==> src/rtl/pwm_multi_channel_if.sv <==
// pwm_multi_channel_if: control/status bundle between a PWM host and pwm_multi_channel
interface pwm_multi_channel_if #(
  parameter int CHANNELS = 4,
  parameter int WIDTH    = 8,
  parameter int CH_W     = 2
);
  logic                enable;
  logic [2:0]          presc_sel;
  logic                center_mode;
  logic                wr_en;
  logic [CH_W-1:0]     wr_ch;
  logic [WIDTH-1:0]    wr_duty;
  logic [CHANNELS-1:0] invert;
  logic [CHANNELS-1:0] pwm_out;
  logic                period_start;
  logic [CHANNELS-1:0] update_pending;
  modport master (
    output enable, presc_sel, center_mode, wr_en, wr_ch, wr_duty, invert,
    input  pwm_out, period_start, update_pending
  );
  modport slave (
    input  enable, presc_sel, center_mode, wr_en, wr_ch, wr_duty, invert,
    output pwm_out, period_start, update_pending
  );
endinterface

==> src/rtl/pwm_multi_channel.sv <==
// pwm_multi_channel: shared-counter multi-channel PWM with prescaler, edge/center modes and double-buffered duty
module pwm_multi_channel #(
  parameter int CHANNELS = 4,
  parameter int WIDTH    = 8,
  parameter int CH_W     = 2
) (
  input  logic clk,
  input  logic rst,
  pwm_multi_channel_if.slave bus
);
  localparam logic [WIDTH-1:0] CNT_MAX = '1;
  localparam logic [WIDTH-1:0] ONE     = WIDTH'(1);
  logic [6:0]          presc_q, presc_d, lim;
  logic [WIDTH-1:0]    cnt_q, cnt_d;
  logic                dir_q, dir_d;
  logic                mode_q, mode_d;
  logic [WIDTH-1:0]    shadow_q [CHANNELS];
  logic [WIDTH-1:0]    shadow_d [CHANNELS];
  logic [WIDTH-1:0]    active_q [CHANNELS];
  logic [WIDTH-1:0]    active_d [CHANNELS];
  logic [CHANNELS-1:0] pending_q, pending_d, pwm_q, pwm_d, wr_hit, raw;
  logic                ps_q, ps_d, tick, boundary;
  // prescaler: a >= compare lets a shrinking presc_sel tick and wrap on the very next clock
  always_comb begin
    lim     = 7'((8'd1 << bus.presc_sel) - 8'd1);
    tick    = bus.enable && (presc_q >= lim);
    presc_d = (!bus.enable || tick) ? '0 : presc_q + 7'd1;
  end
  // shared counter: edge mode wraps at max, center mode bounces; the mode only changes at a boundary
  always_comb begin
    cnt_d    = cnt_q;
    dir_d    = dir_q;
    mode_d   = mode_q;
    boundary = 1'b0;
    if (!bus.enable) begin
      cnt_d  = '0;
      dir_d  = 1'b0;
      mode_d = bus.center_mode;
    end else if (tick) begin
      if (!mode_q) begin
        cnt_d    = cnt_q + ONE;
        boundary = (cnt_q == CNT_MAX);
      end else if (!dir_q) begin
        cnt_d = (cnt_q == CNT_MAX) ? cnt_q - ONE : cnt_q + ONE;
        dir_d = (cnt_q == CNT_MAX);
      end else begin
        cnt_d    = cnt_q - ONE;
        boundary = (cnt_q == ONE);
      end
      if (boundary) begin
        mode_d = bus.center_mode;
        dir_d  = 1'b0;
      end
    end
  end
  // per-channel duty buffering and compare; active loads the pre-write shadow at a boundary
  always_comb begin
    wr_hit    = '0;
    pending_d = '0;
    raw       = '0;
    pwm_d     = '0;
    shadow_d  = shadow_q;
    active_d  = active_q;
    ps_d      = boundary;
    for (int i = 0; i < CHANNELS; i++) begin
      wr_hit[i]    = bus.wr_en && (bus.wr_ch == CH_W'(i));
      shadow_d[i]  = wr_hit[i] ? bus.wr_duty : shadow_q[i];
      active_d[i]  = (!bus.enable || boundary) ? shadow_q[i] : active_q[i];
      pending_d[i] = bus.enable && ((pending_q[i] && !boundary) || wr_hit[i]);
      raw[i]       = bus.enable && (cnt_q < active_q[i]);
      pwm_d[i]     = raw[i] ^ bus.invert[i];
    end
  end
  // state registers
  always_ff @(posedge clk) begin
    if (rst) begin
      presc_q   <= '0;
      cnt_q     <= '0;
      dir_q     <= 1'b0;
      mode_q    <= 1'b0;
      shadow_q  <= '{default: '0};
      active_q  <= '{default: '0};
      pending_q <= '0;
      pwm_q     <= '0;
      ps_q      <= 1'b0;
    end else begin
      presc_q   <= presc_d;
      cnt_q     <= cnt_d;
      dir_q     <= dir_d;
      mode_q    <= mode_d;
      shadow_q  <= shadow_d;
      active_q  <= active_d;
      pending_q <= pending_d;
      pwm_q     <= pwm_d;
      ps_q      <= ps_d;
    end
  end
  assign bus.pwm_out        = pwm_q;
  assign bus.period_start   = ps_q;
  assign bus.update_pending = pending_q;
endmodule

==> src/flat_wrapper.sv <==
// flat-port wrapper written by rule: the top's interface ports become plain ports
module pwm_multi_channel_flat 
#(
  parameter int CHANNELS = 4,
  parameter int WIDTH    = 8,
  parameter int CH_W     = 2
)
  (clk, rst, bus_enable, bus_presc_sel, bus_center_mode, bus_wr_en, bus_wr_ch, bus_wr_duty, bus_invert, bus_pwm_out, bus_period_start, bus_update_pending);
  pwm_multi_channel_if #(.CHANNELS(CHANNELS), .WIDTH(WIDTH), .CH_W(CH_W)) bus_i ();
  input  logic clk;
  input  logic rst;
  input wire logic [$bits(bus_i.enable)-1:0] bus_enable;
  input wire logic [$bits(bus_i.presc_sel)-1:0] bus_presc_sel;
  input wire logic [$bits(bus_i.center_mode)-1:0] bus_center_mode;
  input wire logic [$bits(bus_i.wr_en)-1:0] bus_wr_en;
  input wire logic [$bits(bus_i.wr_ch)-1:0] bus_wr_ch;
  input wire logic [$bits(bus_i.wr_duty)-1:0] bus_wr_duty;
  input wire logic [$bits(bus_i.invert)-1:0] bus_invert;
  output wire logic [$bits(bus_i.pwm_out)-1:0] bus_pwm_out;
  output wire logic [$bits(bus_i.period_start)-1:0] bus_period_start;
  output wire logic [$bits(bus_i.update_pending)-1:0] bus_update_pending;
  assign bus_i.enable = bus_enable;
  assign bus_i.presc_sel = bus_presc_sel;
  assign bus_i.center_mode = bus_center_mode;
  assign bus_i.wr_en = bus_wr_en;
  assign bus_i.wr_ch = bus_wr_ch;
  assign bus_i.wr_duty = bus_wr_duty;
  assign bus_i.invert = bus_invert;
  assign bus_pwm_out = bus_i.pwm_out;
  assign bus_period_start = bus_i.period_start;
  assign bus_update_pending = bus_i.update_pending;
  pwm_multi_channel #(.CHANNELS(CHANNELS), .WIDTH(WIDTH), .CH_W(CH_W)) u_core (.clk(clk), .rst(rst), .bus(bus_i));
endmodule
==> config.mk <==
export PLATFORM = ihp-sg13g2
export DESIGN_NAME = pwm_multi_channel_flat
export DESIGN_NICKNAME = d
export VERILOG_FILES = /design/src/rtl/pwm_multi_channel_if.sv /design/src/rtl/pwm_multi_channel.sv /design/src/flat_wrapper.sv
export SDC_FILE = /design/constraint.sdc
export NUM_CORES = 1
export LEC_CHECK = 0
export ABC_CLOCK_PERIOD_IN_PS = 1400
export BUFFER_PORTS_ARGS = -buffer_cell sg13g2_buf_2
export CAP_MARGIN = 30
export CORE_MARGIN = 24
export CORE_UTILIZATION = 55
export CTS_CLUSTER_DIAMETER = 60
export DETAILED_ROUTE_END_ITERATION = 16
export PLACE_DENSITY = 0.8
export SYNTH_ARGS = -nofsm -noshare
export SYNTH_HDL_FRONTEND = slang
export SYNTH_SLANG_ARGS = --single-unit
==> constraint.sdc <==
create_clock -name clk -period 1.4 [get_ports clk]
set_input_delay 0.21 -clock clk [delete_from_list [all_inputs] [get_ports clk]]
set_output_delay 0.21 -clock clk [all_outputs]
set_load 0.01 [all_outputs]
==> summary.md, run 1 <==
| Metric | Value |
|---|---|
| Clock tree sinks | `90` |
| Yosys warns | `1` |
| Max_cap viols | `0` |
| Initial DRT Pass Iterations | `5` |
| Post-cts hold buffer count | `0` |
| Post-synthesis cell count | `approximately 590` |
| Core Area | `16200 sq um` |
| WL Metal2 | `approximately 8600 microns` |
| Post-layout min period | `1.39 ns` |
| FF-to-FF Start | `u_core.presc_q[1]` |
| Pleak | `roughly 390 nW` |
| Worst Hold Class | `primary input to flip-flop` |
| Metal3 wire length | `~7400 microns` |
| Seq/Total Area, Yosys | `0.477` |
| DR DRC count | `0` |
| CTS Buffer Depth | `2` |
| Pwr/cell area | `around 500 nW/um^2` |
| Final setup margin | `0.0141 ns` |
| WL per Instance | `around 23 microns` |
| 1st-iter DRT viols | `320` |
| Worst vdd ir | `about 0.015 V` |
| Post-route insts no fill | `roughly 760` |
| Fin. max-slew vios | `0` |
| Reg2reg end | `u_core.active_q[12]` |
| Largest net degree at the start of global routing | `17` |
| Rows | `33` |
| RSZ-0062 raised after global routing | `yes` |
| Worst setup endpoint | `u_core.active_q[12]` |
| Die Span Y | `around 180 microns` |
| Post-Route WL | `between 15000 and 20000 microns` |
| R2r setup slk | `roughly 0.014 ns` |
| Final net count | `roughly 770` |
| FILL cells | `790` |
| Clock Tree Root | `buf_4` |
| Pins over their fanout limit | `1` |
| Die area | `roughly 32000 sq um` |
| Placer Congestion | `between 0.5 and 0.6` |
| Global-route usage over all layers | `0.0747` |
| Initial antenna violation count | `0` |
| Synthesized area | `around 9200 sq um` |
| DP HPWL | `13400 microns` |
| CP arrival | `between 1.5 and 2 ns` |
| Io pins | `31` |
| Worst path slowest cell | `dfrbpq_2` |
| Distinct cells, synth | `31` |
| Routed via count | `about 4500` |
| Fin Hold WS | `0.0690 ns` |
| Clk pin slew, worst setup/hold paths | `~0.040 ns` |
| CTS tree | `done` |
| Final hold violations | `0` |
| Avg Cell Area, Syn | `15.8 sq um` |
| Worst Setup Start Kind | `flip-flop` |
| Min-delay src | `bus_wr_duty[5]` |
| Global route overflow | `0` |
| Number of global-route vias before repair | `roughly 4300` |
| Largest stage delay, worst path | `approximately 0.20 ns` |
| Post-Route Skew | `between 0.004 and 0.005 ns` |
| Routed wl Metal4 | `between 900 and 1000 microns` |
| Pre-CTS setup slack | `-0.00335 ns` |
| Max Fclk | `722 MHz` |
| Inserted Diodes | `0` |
| Num CTS Buffers | `17` |
| Worst-Margin Slew | `around 0.43 ns` |
| Die Wd | `178 microns` |
| Crit path from | `u_core.presc_q[1]` |
| Worst Path Required | `roughly 1.6 ns` |
| Kind of end point of the critical path | `flip-flop` |
| Synth Register Bits | `90` |
| Path type of the worst setup path | `flip-flop to flip-flop` |
| Routed Antenna Nets | `0` |
| # Taps | `0` |
| Worst path cell trace | `and4_1 > o21ai_1 > a221oi_1 > a21oi_2 > o21ai_1 > buf_8 > buf_8 > mux2_1` |
| Share of cells above drive strength 1 | `0.0901` |
| Finish-stage setup viols | `0` |
| Failing checks | `fanout limit` |
| P&R area growth vs syn | `16.7%` |
| Placed insts | `725` |
| Status | `complete, but fails checks` |
| Via density | `around 6` |
| First-pass GRT wire length | `between 20000 and 30000 microns` |
| Rel. slew slack | `0.828` |
| Crit path max fanout | `8` |
| Skew-Pair Late Insertion Delay | `between 0.3 and 0.4 ns` |
| Final Power | `roughly 0.0054 W` |
| H-Tree Depth | `4` |
| Port-buffer cells | `30` |
| Reg2Reg Depth | `8` |
| Final period util | `0.990` |
| Initial Utilization | `0.572` |
[worst min path at each step]
| stage | slack, ns | depth (start not counted) | to |
|---|---|---|---|
| global route | 0.05 | 3 | u_core.shadow_q[21] |
| finish | 0.07 | 3 | u_core.shadow_q[5] |
| detailed placement | 0.29 | 2 | u_core.shadow_q[29] |
| floorplan | 0.28 | 2 | u_core.shadow_q[0] |
| CTS | 0.05 | 3 | u_core.shadow_q[14] |
| global placement | 0.28 | 2 | u_core.shadow_q[28] |
[layout make-up]
class	instances	area, sq um	area share
Sequential cell	90	4410	0.409
Multi-Input combinational cell	438	4300	0.398
Tie cell	90	653	0.0605
Inverter	14	76.2	0.00706
Timing Repair Buffer	100	929	0.0861
Clock inverter	6	32.7	0.00303
Clock buffer	17	392	0.0363
[cell families (layout without fill, tap and decap cells)]
family                    count (synthesis)  count (layout)  synth area share
xor gates and xnor gates                  9               9            0.0141
AOI/OAI and AO/OA                       109             109             0.114
and+or+nand+nor                         286             286             0.268
DFF                                      90              90             0.477
muxes                                    34              34            0.0667
buffers and inverters                    58             137            0.0594
other                                     1              90          0.000785
[power by group]
group / switching (W) / internal [W] / total [W]
Clock: 0.000649 / 0.000874 / 0.00152
Combinational: 0.000180 / 0.000144 / 0.000323
Sequential: 0.0000206 / 0.00355 / 0.00357
[sequential cells by signal (all words and copies together) (netlist names)]
register / count
u_core.bus.period_start: 1
u_core.shadow_q: 32
u_core.dir_q: 1
u_core.bus.update_pending: 4
u_core.active_q: 32
u_core.mode_q: 1
u_core.bus.pwm_out: 4
u_core.presc_q: 7
u_core.cnt_q: 8
[cell usage after synthesis]
library cell / number / area share
dfrbpq_1: 90 / 0.48
nor2b_1: 82 / 0.080
nand2_1: 81 / 0.064
a21oi_1: 64 / 0.063
buf_1: 35 / 0.027
mux2_1: 34 / 0.067
o21ai_1: 30 / 0.029
nand2b_1: 29 / 0.028
nor2_1: 27 / 0.021
nor3_1: 21 / 0.021
inv_1: 14 / 0.0082
nand3_1: 11 / 0.011
nand3b_1: 8 / 0.011
a221oi_1: 7 / 0.011
nand4_1: 6 / 0.0071
xnor2_1: 6 / 0.0094
or3_1: 5 / 0.0069
and2_1: 4 / 0.0039
buf_2: 4 / 0.0039
nor4_1: 4 / 0.0047
or2_1: 4 / 0.0039
a21o_1: 3 / 0.0041
a22oi_1: 3 / 0.0035
buf_16: 3 / 0.015
xor2_1: 3 / 0.0047
a21oi_2: 2 / 0.0031
and3_1: 2 / 0.0027
buf_8: 2 / 0.0051
and4_1: 1 / 0.0016
or4_1: 1 / 0.0016
tiehi: 1 / 0.00078
[cells in the final DEF, fill, tap and decap left out, drive strengths merged, types with 5 or more instances in the layout]
master	netlist	final
a221oi	7	7
nand2b	29	29
or3	5	5
nand4	6	6
a21oi	66	66
inv	14	20
nor2	27	27
o21ai	30	30
nand3	11	11
mux2	34	34
nor3	21	21
xnor2	6	6
buf	44	117
tiehi	1	90
nor2b	82	82
dfrbpq	90	90
nand2	81	81
nand3b	8	8
[timing repair]
item,in CTS,in global routing
setup endpoints to repair,6,44
setup buffers,0,7
resized for setup,0,16
pin swaps,1,10
[critical path, delay by kind of cell (launching register included)]
family | cells | cell delay, ns
AO/OA/AOI/OAI | 4 | 0.52
buffers and inverters | 2 | 0.22
flip-flops | 1 | 0.20
multiplexers | 1 | 0.16
AND/OR/NAND/NOR | 1 | 0.17
[routing by layer]
layer | GRT usage | share of wire
Metal5 | 0 | 0.0010
Metal4 | 0.00274 | 0.058
Metal3 | 0.118 | 0.43
Metal2 | 0.185 | 0.51
[through the flow]
stage,util,TNS (ns),cell area (sq um)
after floorplan,-,-1.34,9900
after global placement,0.633,0,10200
after detailed placement,0.633,-0.00335,10200
after CTS,0.660,0,10700
after global routing,0.668,-1.90,10800
final,0.668,0,10800
Power figures use the tool's default switching activity.
==> run 2: changes to the inputs <==
--- a/config.mk
+++ b/config.mk
@@ -5,14 +5,14 @@
 export SDC_FILE = /design/constraint.sdc
 export NUM_CORES = 1
 export LEC_CHECK = 0
-export ABC_CLOCK_PERIOD_IN_PS = 1400
+export ABC_CLOCK_PERIOD_IN_PS = 1320
 export BUFFER_PORTS_ARGS = -buffer_cell sg13g2_buf_2
 export CAP_MARGIN = 30
 export CORE_MARGIN = 24
-export CORE_UTILIZATION = 55
-export CTS_CLUSTER_DIAMETER = 60
+export CORE_UTILIZATION = 61
+export CTS_CLUSTER_DIAMETER = 200
 export DETAILED_ROUTE_END_ITERATION = 16
-export PLACE_DENSITY = 0.8
+export PLACE_DENSITY = 0.84
 export SYNTH_ARGS = -nofsm -noshare
 export SYNTH_HDL_FRONTEND = slang
 export SYNTH_SLANG_ARGS = --single-unit
==> constraint.sdc (replaced) <==
create_clock -name clk -period 1.32 [get_ports clk]
set_input_delay 0.198 -clock clk [delete_from_list [all_inputs] [get_ports clk]]
set_output_delay 0.198 -clock clk [all_outputs]
set_load 0.01 [all_outputs]
==> run 2 against run 1 <==
  * The run ends with fanout limit, setup timing unresolved
  * Routed wire length decreased by 1.7%
  * Critical endpoint is now u_core.active_q[6]
  * Sequential share of layout area decreased by 0.40 points
  * Highest routed layer is now Metal4
  * Clock skew increased by 0.00051 ns
  * Core utilization increased by 8.9 points
==> summary.md, run 2 (synthesized netlist as in run 1, its figures left out) <==
| Metric | Value |
|---|---|
| Placer Congestion | `0.498 (-4.3%)` |
| Die Wd | `171 microns (-3.7%)` |
| Final setup margin | `-0.143 ns (-0.157 ns)` |
| Global-route usage over all layers | `0.0800 (+0.00533)` |
| Fin area | `10900 sq um (+0.96%)` |
| Status | `complete, but fails checks` |
| Clock tree sinks | `90 (unchanged)` |
| Die Span Y | `171 microns (-3.7%)` |
| Io pins | `31 (unchanged)` |
| Rows | `31 (-6.1%)` |
| Number of global-route vias before repair | `4462 (+2.9%)` |
| Pleak | `281 nW (-28%)` |
| Routed Antenna Nets | `0 (unchanged)` |
| FILL cells | `612 (-23%)` |
| Crit path max fanout | `8 (unchanged)` |
| CTS Buffer Depth | `2 (unchanged)` |
| DP HPWL | `13100 microns (-2.3%)` |
| Kind of end point of the critical path | `flip-flop` |
| Path type of the worst setup path | `flip-flop to flip-flop` |
| Initial antenna violation count | `0 (unchanged)` |
| Post-layout min period | `1.46 ns (+0.0771 ns)` |
| Inserted Diodes | `0 (unchanged)` |
| Core Area | `14400 sq um (-11%)` |
| Pwr/cell area | `527 nW/um^2 (+4.9%)` |
| Share of cells above drive strength 1 | `0.0964 (+0.00629)` |
| Initial Utilization | `0.642 (+0.0702)` |
| # Taps | `0 (unchanged)` |
| RSZ-0062 raised after global routing | `yes` |
| Pins over their fanout limit | `1 (unchanged)` |
| Max_cap viols | `0 (unchanged)` |
| Rel. slew slack | `0.861 (+0.0329)` |
| CTS tree | `done` |
| Final period util | `1.11 (+0.118)` |
| Worst path slowest cell | `a221oi_1` |
| 1st-iter DRT viols | `281 (-12%)` |
| Via density | `5.74 (-2.6%)` |
| R2r setup slk | `-0.14 ns (-0.16 ns)` |
| Post-route insts no fill | `768 (+1.7%)` |
| Final Core Density | `0.757 (+0.0891)` |
| Global route overflow | `0 (unchanged)` |
| P&R area growth vs syn | `17.8%` |
| Post-Route Skew | `0.00539 ns (+0.000514 ns)` |
| Worst path cell trace | `and4_1 > o21ai_1 > a221oi_1 > a21oi_2 > o21ai_1 > buf_8 > buf_8 > mux2_1` |
| First-pass GRT wire length | `27100 microns (+0.45%)` |
| Skew-Pair Late Insertion Delay | `0.34 ns (about the same)` |
| Routed via count | `4409 (-0.94%)` |
| Fin Hold WS | `0.0647 ns (-0.00425 ns)` |
| CP arrival | `1.68 ns (+0.08 ns)` |
| Largest stage delay, worst path | `0.24 ns (+0.04 ns)` |
| Largest net degree at the start of global routing | `17 (unchanged)` |
| Worst Setup Start Kind | `flip-flop` |
| Largest regs | `u_core.active_q (32), u_core.shadow_q (32), u_core.cnt_q (8)` |
| Commonest cells after routing, fill and taps aside | `tiehi, dfrbpq_1, nand2_1, nor2b_1` |
| Finish-stage setup viols | `36 (+36)` |
| Post-cts hold buffer count | `0 (unchanged)` |
| Num CTS Buffers | `17 (unchanged)` |
| FF-to-FF Start | `u_core.presc_q[2]` |
| Crit path from | `u_core.presc_q[2]` |
| Worst path buffer plus inverter count | `2 (unchanged)` |
| Worst path top cell family by delay | `compound AO/OA/AOI/OAI gates` |
| Min-delay src | `bus_wr_duty[6]` |
| Clk pin slew, worst setup/hold paths | `0.03 ns (about the same)` |
| Die area | `29300 sq um (-7.2%)` |
| Failing checks | `fanout limit, setup timing` |
| Final hold violations | `0 (unchanged)` |
| Worst Hold Class | `primary input to flip-flop` |
| Placed inst area | `10400 sq um (+1.2%)` |
| Initial DRT Pass Iterations | `5 (unchanged)` |
| Final Power | `0.00574 W (+5.9%)` |
| Fin. max-slew vios | `0 (unchanged)` |
| Worst-Margin Slew | `0.349 ns (-0.0825 ns)` |
| Worst vdd ir | `0.0150 V (+1.3%)` |
| Port-buffer cells | `30 (unchanged)` |
| Clock Tree Root | `buf_4` |
| Most common cell after layout, fill and taps aside | `tiehi` |
| WL per Instance | `21.8 microns (-3.4%)` |
| Max Fclk | `683 MHz (-5.3%)` |
| DR DRC count | `0 (unchanged)` |
| Worst Path Required | `1.54 ns (-0.08 ns)` |
| Post-Route WL | `16800 microns (-1.7%)` |
| Placed insts | `740 (+2.1%)` |
| Final net count | `786 (+1.7%)` |
| H-Tree Depth | `4 (unchanged)` |
[run 2: changes by cell type in the layout (fill, tap and decap cells not counted), moves of 2 or more]
cell	previous run	this run
buf_1	56	64
buf_4	1	5
buf_2	37	40
buf_8	22	20
[run 2: metrics by stage]
| stage | TNS [ns] | worst slack, ns |
|---|---|---|
| final | -4.38 | -0.143 |
| after global routing | -7.00 | -0.194 |
| after CTS | -2.38 | -0.0868 |
| after detailed placement | -2.44 | -0.0837 |
| after global placement | -0.696 | -0.0333 |
| after floorplan | -3.90 | -0.125 |
[run 2: final timing paths]
check | endpoint | cells past startpoint
worst max-delay path | u_core.active_q[6] | 8
worst min-delay path | u_core.shadow_q[30] | 3
worst max register to register | u_core.active_q[6] | 8
worst min register to register | u_core.shadow_q[19] | 2
[run 2: repair_timing]
| action | 4_1_cts | 5_1_grt |
|---|---|---|
| setup endpoints to repair | 48 | 57 |
| pin swaps | 3 | 15 |
| gates resized for setup | 6 | 12 |
| setup buffers | 4 | 1 |
[run 2: metal layers]
metal   wire length, microns  share of wire  up-vias  global-route usage
Metal5                     0              0        -                   0
Metal3                  7140           0.43      140               0.123
Metal1                     -              -     2310                   -
Metal4                   888          0.053        0            0.000925
Metal2                  8720           0.52     1959               0.205
[run 2: where the power goes]
group / switching (W) / internal, W / total (W)
clock network: 0.000679 / 0.000927 / 0.00161
logic: 0.000190 / 0.000156 / 0.000346
registers: 0.0000219 / 0.00377 / 0.00379
[run 2: final cells by class]
type,count,area (sq um),share of cell area
Clock buffer,17,392,0.0360
Clock inverter,6,32.7,0.00300
Inverter,14,76.2,0.00699
Multi-Input combinational cell,438,4310,0.395
Sequential cell,90,4410,0.405
Tie cell,90,653,0.0599
Timing Repair Buffer,113,1030,0.0941
[run 2: worst register-to-register path, stage by stage, from the launching register on]
cell and delay (ns):
dfrbpq_1 0.19, and4_1 0.18, o21ai_1 0.06, a221oi_1 0.24, a21oi_2 0.12, o21ai_1 0.17, buf_8 0.15, buf_8 0.10
mux2_1 0.16
